<file path="config.mk">
export PLATFORM = asap7
export DESIGN_NAME = mipsfpga_disp_sched_flat
export DESIGN_NICKNAME = d
export VERILOG_FILES = /design/src/rtl/mipsfpga_disp_sched_if.sv /design/src/rtl/mipsfpga_disp_sched.sv /design/src/flat_wrapper.sv
export SDC_FILE = /design/constraint.sdc
export NUM_CORES = 1
export LEC_CHECK = 0
export BUFFER_PORTS_ARGS = -buffer_cell BUFx2_ASAP7_75t_R
export CORE_ASPECT_RATIO = 1.1
export CORE_UTILIZATION = 55
export CORNER = TC
export CTS_BUF_LIST = BUFx4_ASAP7_75t_R
export DETAILED_ROUTE_END_ITERATION = 7
export PLACE_DENSITY = 0.83
export SLEW_MARGIN = 20
export SYNTH_ARGS = -nofsm -noshare
export SYNTH_HDL_FRONTEND = slang
export SYNTH_SLANG_ARGS = --single-unit
</file>
<file path="constraint.sdc">
# times in ps, capacitances in fF
create_clock -name HCLK -period 353 [get_ports HCLK]
set_clock_uncertainty 15 [all_clocks]
set_input_delay 0 -clock HCLK [delete_from_list [all_inputs] [get_ports HCLK]]
set_output_delay 0 -clock HCLK [all_outputs]
set_load 0.5 [all_outputs]
</file>
<file path="src/rtl/mipsfpga_disp_sched_if.sv">
// Register-bus bundle for the display scheduler; shares the GPIO slave's HSEL decode.
interface mipsfpga_disp_sched_if;
  logic [3:0]  HADDR;
  logic [31:0] HWDATA;
  logic        HWRITE;
  logic        HSEL;
  logic [31:0] HRDATA;

  modport master (output HADDR, HWDATA, HWRITE, HSEL, input HRDATA);
  modport slave  (input HADDR, HWDATA, HWRITE, HSEL, output HRDATA);
endinterface

</file>
<file path="src/rtl/mipsfpga_disp_sched.sv">
// Sword-board display controller: one serial shift engine shared round-robin
// between the 64-bit 7-segment chain and the 16-bit LED chain.
module mipsfpga_disp_sched #(
  parameter int CLK_DIV        = 2,
  parameter int REFRESH_CYCLES = 50000000
) (
  input  logic                 HCLK,
  input  logic                 HRESETn,
  mipsfpga_disp_sched_if.slave bus,
  output logic                 seg_clk,
  output logic                 seg_do,
  output logic                 seg_pen,
  output logic                 led_clk,
  output logic                 led_do,
  output logic                 led_pen
);
  localparam int DW = (CLK_DIV > 1) ? $clog2(CLK_DIV) : 1;
  localparam int TW = $clog2(REFRESH_CYCLES);
  localparam logic [DW-1:0] DIV_LAST = DW'(CLK_DIV - 1);
  localparam logic [TW-1:0] TMR_LAST = TW'(REFRESH_CYCLES - 1);

  typedef enum logic [2:0] {IDLE, LOAD, SLO, SHI, LATCH} state_t;

  state_t        state, state_n;
  logic [31:0]   seg_lo, seg_hi;
  logic [15:0]   led_reg;
  logic          auto_en, seg_pend, led_pend, last_seg, act_seg;
  logic [TW-1:0] timer;
  logic [DW-1:0] div_cnt;
  logic [6:0]    bit_cnt;
  logic [63:0]   shreg;
  logic          wr, wrap, div_done, grant_seg, busy;
  logic          sclk, sdo, spen;
  logic          unused_addr;

  assign wr          = bus.HSEL & bus.HWRITE;
  assign wrap        = auto_en && (timer == TMR_LAST);
  assign div_done    = (div_cnt == DIV_LAST);
  assign grant_seg   = seg_pend & (~led_pend | ~last_seg);
  assign busy        = (state != IDLE);
  assign unused_addr = ^bus.HADDR[1:0];

  always_ff @(posedge HCLK or negedge HRESETn) begin
    if (!HRESETn) begin
      seg_lo  <= '0;
      seg_hi  <= '0;
      led_reg <= '0;
      auto_en <= 1'b0;
    end else if (wr) begin
      case (bus.HADDR[3:2])
        2'd0: seg_lo  <= bus.HWDATA;
        2'd1: seg_hi  <= bus.HWDATA;
        2'd2: led_reg <= bus.HWDATA[15:0];
        2'd3: auto_en <= bus.HWDATA[0];
      endcase
    end
  end

  always_ff @(posedge HCLK or negedge HRESETn) begin
    if (!HRESETn)     timer <= '0;
    else if (!auto_en || wrap) timer <= '0;
    else              timer <= timer + 1'b1;
  end

  // Setting beats clearing, so a write landing on the LOAD cycle still queues a refresh.
  always_ff @(posedge HCLK or negedge HRESETn) begin
    if (!HRESETn) begin
      seg_pend <= 1'b0;
      led_pend <= 1'b0;
    end else begin
      seg_pend <= (wr && !bus.HADDR[3]) || wrap ||
                  (seg_pend && !(state == LOAD && act_seg));
      led_pend <= (wr && bus.HADDR[3:2] == 2'd2) || wrap ||
                  (led_pend && !(state == LOAD && !act_seg));
    end
  end

  always_ff @(posedge HCLK or negedge HRESETn) begin
    if (!HRESETn) state <= IDLE;
    else          state <= state_n;
  end

  always_comb begin
    state_n = state;
    sclk    = 1'b0;
    sdo     = 1'b0;
    spen    = 1'b0;
    case (state)
      IDLE:  if (seg_pend || led_pend) state_n = LOAD;
      LOAD:  state_n = SLO;
      SLO: begin
        sdo = shreg[63];
        if (div_done) state_n = SHI;
      end
      SHI: begin
        sclk = 1'b1;
        sdo  = shreg[63];
        if (div_done) state_n = (bit_cnt == 7'd1) ? LATCH : SLO;
      end
      LATCH: begin
        spen = 1'b1;
        if (div_done) state_n = IDLE;
      end
      default: state_n = IDLE;
    endcase
    seg_clk = act_seg & sclk;
    seg_do  = act_seg & sdo;
    seg_pen = act_seg & spen;
    led_clk = ~act_seg & sclk;
    led_do  = ~act_seg & sdo;
    led_pen = ~act_seg & spen;
  end

  always_ff @(posedge HCLK or negedge HRESETn) begin
    if (!HRESETn) begin
      div_cnt  <= '0;
      bit_cnt  <= '0;
      shreg    <= '0;
      act_seg  <= 1'b0;
      last_seg <= 1'b0;
    end else begin
      if (state_n != state || state == IDLE || state == LOAD) div_cnt <= '0;
      else                                                   div_cnt <= div_cnt + 1'b1;
      case (state)
        IDLE: if (seg_pend || led_pend) begin
          act_seg  <= grant_seg;
          last_seg <= grant_seg;
        end
        LOAD: begin
          // LED data is left-justified so both chains shift out of bit 63.
          shreg   <= act_seg ? {seg_hi, seg_lo} : {led_reg, 48'd0};
          bit_cnt <= act_seg ? 7'd64 : 7'd16;
        end
        SHI: if (div_done) begin
          shreg   <= {shreg[62:0], 1'b0};
          bit_cnt <= bit_cnt - 7'd1;
        end
        default: ;
      endcase
    end
  end

  always_comb begin
    case (bus.HADDR[3:2])
      2'd0:    bus.HRDATA = seg_lo;
      2'd1:    bus.HRDATA = seg_hi;
      2'd2:    bus.HRDATA = {16'd0, led_reg};
      default: bus.HRDATA = {27'd0, auto_en, act_seg, led_pend, seg_pend, busy};
    endcase
  end
endmodule

</file>
<file path="src/flat_wrapper.sv">
// flat-port wrapper written by rule: the top's interface ports become plain ports
module mipsfpga_disp_sched_flat 
#(
  parameter int CLK_DIV        = 2,
  parameter int REFRESH_CYCLES = 50000000
)
  (HCLK, HRESETn, seg_clk, seg_do, seg_pen, led_clk, led_do, led_pen, bus_HADDR, bus_HWDATA, bus_HWRITE, bus_HSEL, bus_HRDATA);
  mipsfpga_disp_sched_if bus_i ();
  input  logic HCLK;
  input  logic HRESETn;
  output logic seg_clk;
  output logic seg_do;
  output logic seg_pen;
  output logic led_clk;
  output logic led_do;
  output logic led_pen;
  input wire logic [$bits(bus_i.HADDR)-1:0] bus_HADDR;
  input wire logic [$bits(bus_i.HWDATA)-1:0] bus_HWDATA;
  input wire logic [$bits(bus_i.HWRITE)-1:0] bus_HWRITE;
  input wire logic [$bits(bus_i.HSEL)-1:0] bus_HSEL;
  output wire logic [$bits(bus_i.HRDATA)-1:0] bus_HRDATA;
  assign bus_i.HADDR = bus_HADDR;
  assign bus_i.HWDATA = bus_HWDATA;
  assign bus_i.HWRITE = bus_HWRITE;
  assign bus_i.HSEL = bus_HSEL;
  assign bus_HRDATA = bus_i.HRDATA;
  mipsfpga_disp_sched #(.CLK_DIV(CLK_DIV), .REFRESH_CYCLES(REFRESH_CYCLES)) u_core (.HCLK(HCLK), .HRESETn(HRESETn), .bus(bus_i), .seg_clk(seg_clk), .seg_do(seg_do), .seg_pen(seg_pen), .led_clk(led_clk), .led_do(led_do), .led_pen(led_pen));
endmodule
</file>
==> results of run 1 <==
## report_power, final
part | switching [mW] | total [mW] | internal (mW)
clock network | 0.242 | 0.353 | 0.111
registers | 0.0748 | 0.652 | 0.577
logic | 0.141 | 0.344 | 0.203
## layer usage
metal	global-route usage (%)	vias up	wire length, um	part of all wire, %
M1	-	4318	-	-
M2	27.8	6499	1070	31
M3	26.7	1031	1830	53
M4	3.18	99	445	13
M5	2.64	2	87	2.5
M6	0	0	0	0
M7	0	-	0	0
## kinds of logic (layout without fill, tap and decap cells)
kind of cell,count (synthesis),count (layout)
AND/OR/NAND/NOR,368,368
AO/OA/AOI/OAI,319,319
flip-flops,185,185
buffers and inverters,138,421
XOR/XNOR,5,5
other,1,185
## metrics by stage
stage / worst slack (ps) / cell area, um2
5_1_grt: 6.81 / 185
4_1_cts: 21.1 / 185
3_5_place_dp: 28.6 / 164
3_3_place_gp: 32.8 / 164
6_report: 13.6 / 185
2_1_floorplan: 52.9 / 158
## worst max path at each step
stage               slack [ps]                      endpoint  cells past startpoint                 startpoint
finish                      14  u_core.shreg[17]$_DFFE_PN0P_                      5  u_core.state[1]$_DFF_PN0_
detailed placement          29  u_core.shreg[63]$_DFFE_PN0P_                      5  u_core.state[1]$_DFF_PN0_
global route                 7  u_core.shreg[17]$_DFFE_PN0P_                      5  u_core.state[1]$_DFF_PN0_
CTS                         21                       led_clk                      4  u_core.state[1]$_DFF_PN0_
floorplan                   53    u_core.timer[17]$_DFF_PN0_                      6  u_core.timer[0]$_DFF_PN0_
global placement            33  u_core.shreg[63]$_DFFE_PN0P_                      5  u_core.state[1]$_DFF_PN0_
## area by class of cell
type	count	area, um2
sequential	185	70.1
timing repair buffer	346	26.8
clock inverter	15	2.07
multi-input combinational	692	70.9
tap	126	3.67
fill	1227	82.0
inverter	43	1.90
clock buffer	17	1.74
tie	185	8.09
## worst min-delay path, cell delays in order
cell and delay (ps):
BUFx2_ASAP7_75t_R 13, BUFx2_ASAP7_75t_R 15, BUFx2_ASAP7_75t_R 15, BUFx2_ASAP7_75t_R 16, BUFx5_ASAP7_75t_R 18, BUFx2_ASAP7_75t_R 23
BUFx6f_ASAP7_75t_R 35
## layout by cell type, fill, tap and decap left out, drive strengths merged, types with 3 or more instances in the layout
| cell | Yosys | final |
|---|---|---|
| OA21 | 35 | 35 |
| AND3 | 24 | 24 |
| TIEHI | 1 | 185 |
| DFFASRHQN | 185 | 185 |
| OA211 | 92 | 92 |
| AO31 | 4 | 4 |
| AO21 | 61 | 61 |
| OR5 | 5 | 5 |
| OAI21 | 43 | 43 |
| AND4 | 7 | 7 |
| NOR2 | 26 | 26 |
| XOR2 | 4 | 4 |
| OAI22 | 12 | 12 |
| AOI21 | 66 | 66 |
| BUF | 95 | 363 |
| OR3 | 26 | 26 |
| AND2 | 38 | 38 |
| INV | 43 | 55 |
| OR2 | 56 | 56 |
| CKINVDC | 0 | 3 |
| NAND2 | 102 | 102 |
| NOR3 | 4 | 4 |
| OR4 | 78 | 78 |
==> metrics.yaml, run 1 <==
routed_wire_length_per_instance_um: 2.13
detailed_routing_iteration_count_for_the_pre_antenna_repair_pass: 4
ys_types: 33
yosysWarnings: 1
synth_comb_area_leader: "compound AO/OA/AOI/OAI gates"
final_antenna_net_count: 0
grt_start_max_net_pins: 81
number_of_hold_slack_violations_in_the_final_timing_report: 0
gp_congestion: 0.569
global_route.usage.total_pct: 12.4
synthDominantAreaCellType: "DFFASRHQNx1_ASAP7_75t_R"
cells_traversed_along_the_worst_timing_path: "INVx1 -> AND3x1 -> BUFx6f -> OA211x2 -> AOI21x1"
fp.dieArea_um2: 343
post-route-util_pct: 69.3
reg2regPathDepth: 5
min-delay-path-class: "input pin to asynchronous set/reset pin"
period_share_pct: 96.1
maxSlewHeadroom_pct: 43.3
arrival_worst_endpoint_ps: 395
initial_utilization_pct: 56.1
power.density_cell_area_mw_per_mm2: 7280
critical-path-top-delay-family: "buffers and inverters"
clock_path_buffers: 2
drc: 0
area_share_of_and_or_nand_nor_cells_after_synthesis_pct: 22.7
nets: 1510
slowest_stage: "DFFASRHQNx1_ASAP7_75t_R"
post_synth_main_area_contributors: "DFFASRHQNx1_ASAP7_75t_R 47%, OA211x2_ASAP7_75t_R 7.2%, NAND2x1_ASAP7_75t_R 5.9%"
worstReg2RegStart: "u_core.state[1]$_DFF_PN0_"
synth_top_area_share_pct: 46.7
start_kind: "flip-flop"
detailedPlacementHpwl_um: 2020
rsz0062_at_grt: "false"
drive_gt1_share_pct: 41.5
num_vias: 11900
synth_commonest_cells: "185 x DFFASRHQNx1_ASAP7_75t_R, 102 x NAND2x1_ASAP7_75t_R, 92 x OA211x2_ASAP7_75t_R"
die_h_um: 19.3
vdd.ir_drop.worst_uv: 3300
synth_fa_ha_area_share_pct: 0
post_layout_power_mw: 1.35
post_layout_nonfiller_instances: 1609
root_buffer: "BUFx4_ASAP7_75t_R"
synth_compound_gate_area_share_pct: 24.0
core_area_um2: 267
design.portCount: 78
first_iter_violations: 440
place.detailed.instances: 1338
worstSetupEndpointType: "flip-flop"
die_width_um: 17.7
synth_top_flop_cell: "DFFASRHQNx1_ASAP7_75t_R"
number_of_global_route_vias_before_repair: 10900
std_cell_rows: 63
leakagePower_nw: 146
timing.setup.tns_ps: 0
max_cap_viol_count: 0
clkLatencyLatePin_ps: 82
final_period_minus_worst_setup_slack_ps: 339
cell_with_the_most_instances_after_synthesis: "DFFASRHQNx1_ASAP7_75t_R"
cts_inserted_buffers: 17
path_class: "flip-flop to flip-flop"
synth.avg_cell_area_um2: 0.148
syn-cell-area_um2: 150
max_transition_viols_final: 0
post-cts-setup-buffer-count: 0
seq_area_frac_synth_pct: 46.7
antenna_cells_inserted: 0
ctsHoldBuffers: 239
r2r_slack_ps: 14
largest_register: "u_core.shreg"
cp_max_fo: 66
ys_async_sr_fraction_pct: 100
cpPeakStageDelay_ps: 92
critPathRequiredTime_ps: 409
cts_tree: "done"
largest_register_ff_count: 64
globalRouteOverflowTotal: 0
synthXorXnorAreaFrac_pct: 0.534
avgViaCountPerCell: 7.43
ys_ff_latch: 185
setup_viol: 0
status: "complete, no violations"
io_buffers: 75
cts_htree_levels: 4
crit_buf_inv: 2
routed_wirelength_um: 3430
post_synth_inst_count: 1016
clock-sinks: 185
largest_registers: "u_core.shreg x64, u_core.seg_hi x32, u_core.seg_lo x32"
cts.reportedPaths.clkPinSlew_ps: 31
crit-reg2reg-capture: "u_core.shreg[17]$_DFFE_PN0P_"
worst_slew_pin_slew_ps: 181
fin_worst_hold_slack_ps: 5.15
grt_first_pass_wirelength_um: 5560
syn_to_final_growth_pct: 23.5
clock.fmax_mhz: 2950
Note: power is estimated with default switching activity, not from simulation.
==> inputs of run 2 (changes only) <==
==> constraint.sdc (replaced) <==
# times in ps, capacitances in fF
create_clock -name HCLK -period 353 [get_ports HCLK]
set_clock_uncertainty 15 [all_clocks]
set_input_delay 35.3 -clock HCLK [delete_from_list [all_inputs] [get_ports HCLK]]
set_output_delay 35.3 -clock HCLK [all_outputs]
set_load 0.5 [all_outputs]
==> run 2 against run 1 <==
Setup slack lost 3.5 ps. Sequential power is essentially flat. Power shrank 2.1%. Clock power is essentially flat. Hold slack gained 0.078 ps. Via count shrank 4.1%. Combinational power shrank 9.3%. First-iteration DRC count shrank 26%. Final area shrank 2.9%. Die area is the same. Critical endpoint is now led_clk.
==> metrics.yaml, run 2 (synthesis gave the netlist of run 1 again) <==
status: "complete, no violations"
finalInstanceArea_um2: 180
routed_wire_length_per_instance_um: 2.16
setup_viol: 0
max_cap_viol_count: 0
cells_traversed_along_the_worst_timing_path: "INVx1 -> AND3x2 -> BUFx6f -> AND2x2 -> BUFx2"
antenna_cells_inserted: 0
arrival_worst_endpoint_ps: 293
detailedPlacementHpwl_um: 2030
root_buffer: "BUFx4_ASAP7_75t_R"
min-delay-path-class: "input pin to flip-flop"
crit_path_end: "led_clk"
worst_slew_pin_slew_ps: 192
layout.cells.most_common: "BUFx2_ASAP7_75t_R"
gp_congestion: 0.578
detailed_routing_iteration_count_for_the_pre_antenna_repair_pass: 6
initial_utilization_pct: 56.1
routed_wirelength_um: 3280
clock.fmax_mhz: 2920
globalRouteOverflowTotal: 0
worstReg2RegStart: "u_core.timer[1]$_DFF_PN0_"
syn_to_final_growth_pct: 19.9
period_share_pct: 97.1
mostFrequentLayoutCells: "213 x BUFx2_ASAP7_75t_R, 185 x DFFASRHQNx1_ASAP7_75t_R, 185 x TIEHIx1_ASAP7_75t_R"
num_vias: 11500
largest_register_ff_count: 64
vdd.ir_drop.worst_uv: 3240
drive_gt1_share_pct: 38.0
cts.reportedPaths.clkPinSlew_ps: 30
power.density_cell_area_mw_per_mm2: 7340
reg2regPathDepth: 5
drc: 0
grt_first_pass_wirelength_um: 5210
fp.dieArea_um2: 343
critPathRequiredTime_ps: 303
start_kind: "flip-flop"
max_transition_viols_final: 0
crit_buf_inv: 3
design.portCount: 78
cpPeakStageDelay_ps: 74
number_of_hold_slack_violations_in_the_final_timing_report: 0
post-route-util_pct: 67.3
timing.critical_path.from: "u_core.state[0]$_DFF_PN0_"
global_route.usage.total_pct: 11.6
place.detailed.instances: 1339
die_width_um: 17.7
post_layout_power_mw: 1.32
r2r_slack_ps: 24
leakagePower_nw: 143
final_antenna_net_count: 0
detailed_place.area_um2: 164
core_area_um2: 267
critical-path-top-delay-family: "buffers and inverters"
nets: 1422
cts_tree: "done"
cp_max_fo: 14
clkLatencyLatePin_ps: 80
std_cell_rows: 63
number_of_global_route_vias_before_repair: 10300
final_period_minus_worst_setup_slack_ps: 343
cts_htree_levels: 4
maxSlewHeadroom_pct: 40.1
cts_inserted_buffers: 17
io_buffers: 75
crit-reg2reg-capture: "u_core.timer[21]$_DFF_PN0_"
largest_registers: "u_core.shreg x64, u_core.seg_hi x32, u_core.seg_lo x32"
largest_register: "u_core.shreg"
die_h_um: 19.3
grt_start_max_net_pins: 93
hold-path-cell-count: 4
avgViaCountPerCell: 7.54
worstSetupEndpointType: "output pin"
timing.critical_path.depth: 5
clock-sinks: 185
clock_path_buffers: 2
path_class: "flip-flop to output pin"
first_iter_violations: 326
rsz0062_at_grt: "true"
post_layout_nonfiller_instances: 1521
slowest_stage: "DFFASRHQNx1_ASAP7_75t_R"
==> run 2: changes by cell type in the layout (fill, tap and decap cells not counted), moves of 2 or more <==
cell	delta
INVx3_ASAP7_75t_R	-2
BUFx3_ASAP7_75t_R	+4
BUFx16f_ASAP7_75t_R	+2
BUFx6f_ASAP7_75t_R	+3
BUFx2_ASAP7_75t_R	-99
BUFx4_ASAP7_75t_R	+3
==> run 2: area by class of cell <==
class / count / area, um2
Sequential cell: 185 / 70.1
Fill cell: 1322 / 87.4
Clock buffer: 18 / 1.84
Tie cell: 185 / 8.09
Inverter: 43 / 1.91
Multi-Input combinational cell: 692 / 71.0
Timing Repair Buffer: 258 / 21.2
Clock inverter: 14 / 2.06
Tap cell: 126 / 3.67
==> run 2: per-layer routing <==
layer  vias up  wire length, um  global-route usage, %
M5           0               60                   2.13
M3         921             1760                   25.4
M6           0                0                      0
M4          65              400                   2.48
M2        6337             1070                   26.6
M7           -                0                      0
M1        4142                -                      -
==> run 2: worst register-to-register path: stages (launching register included) <==
cell and delay [ps]:
DFFASRHQNx1_ASAP7_75t_R 77, OR5x1_ASAP7_75t_R 69, OR4x1_ASAP7_75t_R 69, BUFx3_ASAP7_75t_R 39
OAI21x1_ASAP7_75t_R 15, AND3x2_ASAP7_75t_R 28
==> run 2: worst min path at each step <==
stage / startpoint / to / slack, ps
2_1_floorplan: HRESETn / u_core.auto_en$_DFFE_PN0P_ / -0.9
3_3_place_gp: u_core.shreg[0]$_DFFE_PN0P_ / u_core.shreg[0]$_DFFE_PN0P_ / 41
3_5_place_dp: HRESETn / u_core.seg_lo[17]$_DFFE_PN0P_ / 40
4_1_cts: HRESETn / u_core.seg_lo[15]$_DFFE_PN0P_ / 1
5_1_grt: bus_HADDR[2] / u_core.led_pend$_DFF_PN0_ / 0.7
6_report: bus_HADDR[2] / u_core.led_pend$_DFF_PN0_ / 5
==> run 2: power breakdown <==
group | internal, mW | total [mW] | switching, mW
sequential | 0.577 | 0.653 | 0.0753
combinational | 0.181 | 0.312 | 0.130
clock | 0.116 | 0.356 | 0.240
total | 0.875 | 1.32 | 0.446
==> run 2: through the flow <==
stage               TNS, ps  hold slack, ps  worst slack (ps)
finish                    0            5.23              10.1
global route          -7.94           0.658             -3.64
CTS                       0            1.13             0.718
detailed placement        0            40.4              32.4
global placement          0            40.7              33.5
floorplan                 0          -0.863              52.9
==> run 2: repair_timing <==
item                                   4_1_cts  5_1_grt
endpoints found under the hold margin      139       12
resized for setup                            7        5
setup buffers                                3        4
gates cloned                                 2        1
hold buffers                               137        1
setup endpoints to repair                    4        3
==> inputs of run 3 (changes only) <==
RECOVER_POWER = 25   (was unset)
SKIP_LAST_GASP = 1   (was unset)
==> run 3 against run 2 <==
The flow now finishes with violations (slew limit). Largest cell class unchanged. Sequential cell count unchanged. Fmax increased by 0.11%. Power increased by 0.11%.
==> metrics.yaml, run 3 (synthesis gave the netlist of run 1 again) <==
failing_checks: "slew limit"
cells_traversed_along_the_worst_timing_path: "INVx1 -> AND3x2 -> BUFx6f -> AND2x2 -> BUFx2"
number_of_global_route_vias_before_repair: 10300
slowest_stage: "DFFASRHQNx1_ASAP7_75t_R"
max_cap_viol_count: 0
detailed_routing_iteration_count_for_the_pre_antenna_repair_pass: 4
largest_register_ff_count: 64
detailedPlacementHpwl_um: 2030
leakagePower_nw: 143
mostFrequentLayoutCells: "216 x BUFx2_ASAP7_75t_R, 185 x DFFASRHQNx1_ASAP7_75t_R, 185 x TIEHIx1_ASAP7_75t_R"
routed_wire_length_per_instance_um: 2.16
power.density_cell_area_mw_per_mm2: 7360
std_cell_rows: 63
min-delay-path-class: "input pin to flip-flop"
clock_path_buffers: 2
gp_congestion: 0.578
root_buffer: "BUFx4_ASAP7_75t_R"
global_route.usage.total_pct: 11.6
grt_first_pass_wirelength_um: 5210
cts_htree_levels: 4
grt_start_max_net_pins: 93
antenna_cells_inserted: 0
clkLatencyLatePin_ps: 81
nets: 1422
clock-sinks: 185
drive_gt1_share_pct: 38.0
globalRouteOverflowTotal: 0
worst_slew_pin_slew_ps: 420
start_kind: "flip-flop"
vdd.ir_drop.worst_uv: 3260
maxSlewHeadroom_pct: -31.3
largest_registers: "u_core.shreg x64, u_core.seg_hi x32, u_core.seg_lo x32"
cts.reportedPaths.clkPinSlew_ps: 31
period_share_pct: 97.0
number_of_hold_slack_violations_in_the_final_timing_report: 0
layout.cells.most_common: "BUFx2_ASAP7_75t_R"
final_period_minus_worst_setup_slack_ps: 343
clock.fmax_mhz: 2920
avgViaCountPerCell: 7.57
io_buffers: 75
design.portCount: 78
routed_wirelength_um: 3290
cts_inserted_buffers: 17
drc: 0
critPathRequiredTime_ps: 303
path_class: "flip-flop to output pin"
num_vias: 11500
die_h_um: 19.3
post_layout_power_mw: 1.32
rsz0062_at_grt: "true"
syn_to_final_growth_pct: 19.8
core_area_um2: 267
largest_register: "u_core.shreg"
die_width_um: 17.7
max_transition_viols_final: 93
crit_buf_inv: 3
fp.dieArea_um2: 343
cpPeakStageDelay_ps: 74
status: "complete, but fails checks"
arrival_worst_endpoint_ps: 292
cp_max_fo: 14
worst_slack_ps: 10.5
setup_viol: 0
final_antenna_net_count: 0
worstSetupEndpointType: "output pin"
fin_worst_hold_slack_ps: 4.42
cts_tree: "done"
initial_utilization_pct: 56.1
first_iter_violations: 359
dp_worst_setup_slack_ps: 32.4
critical-path-top-delay-family: "buffers and inverters"
[run 3: worst reg2reg max path, stage delays in order (launching register included)]
cell                     delay, ps
DFFASRHQNx1_ASAP7_75t_R         77
OR5x1_ASAP7_75t_R               68
OR3x1_ASAP7_75t_R               47
OA31x2_ASAP7_75t_R              50
OA211x2_ASAP7_75t_R             66
[run 3: layer usage]
layer  global-route usage [%]  wire length (um)
M6                          0                 0
M3                       25.4              1760
M2                       26.6              1060
M7                          0                 0
M4                       2.48               399
M5                       2.13                60
[run 3: final timing paths]
check,cells after the start,slack [ps],startpoint,to
worst max register to register,4,26,u_core.timer[1]$_DFF_PN0_,u_core.timer[19]$_DFF_PN0_
worst min-delay path,4,4,bus_HADDR[2],u_core.led_pend$_DFF_PN0_
min in group asynchronous,5,10,HRESETn,u_core.seg_hi[30]$_DFFE_PN0P_
worst min register to register,1,40,u_core.shreg[40]$_DFFE_PN0P_,u_core.shreg[40]$_DFFE_PN0P_
worst max-delay path,5,10,u_core.state[0]$_DFF_PN0_,led_clk
max in group asynchronous,5,140,HRESETn,u_core.shreg[36]$_DFFE_PN0P_
[run 3: stage by stage]
stage | instances | util, % | instance area (um2) | TNS [ps]
after global placement | 1339 | 61.4 | 164 | 0
after detailed placement | 1339 | 61.4 | 164 | 0
after global routing | 1521 | 67.2 | 180 | -7.94
final | 1521 | 67.2 | 180 | 0
after floorplan | 1200 | - | 158 | 0
after CTS | 1513 | 66.8 | 179 | 0
[run 3: what timing repair did]
| item | CTS | global route |
|---|---|---|
| setup buffers | 3 | 4 |
| endpoints found under the setup margin | 4 | 3 |
| hold buffers | 137 | 1 |
| cloned | 2 | 1 |
| pin swaps | 0 | 0 |
| endpoints found under the hold margin | 139 | 12 |
| gates resized for setup | 7 | 5 |
[run 3: power by group]
part	switching, mW	internal [mW]
registers	0.0751	0.578
logic	0.130	0.181
clock network	0.242	0.116
[run 3: area by class of cell]
cell class,instances,area (um2)
fill,1323,87.6
tap,126,3.67
tie,185,8.09
clock inverter,14,2.06
inverter,43,1.91
clock buffer,18,1.84
multi-input combinational,692,71.0
sequential,185,70.1
timing repair buffer,258,21.1
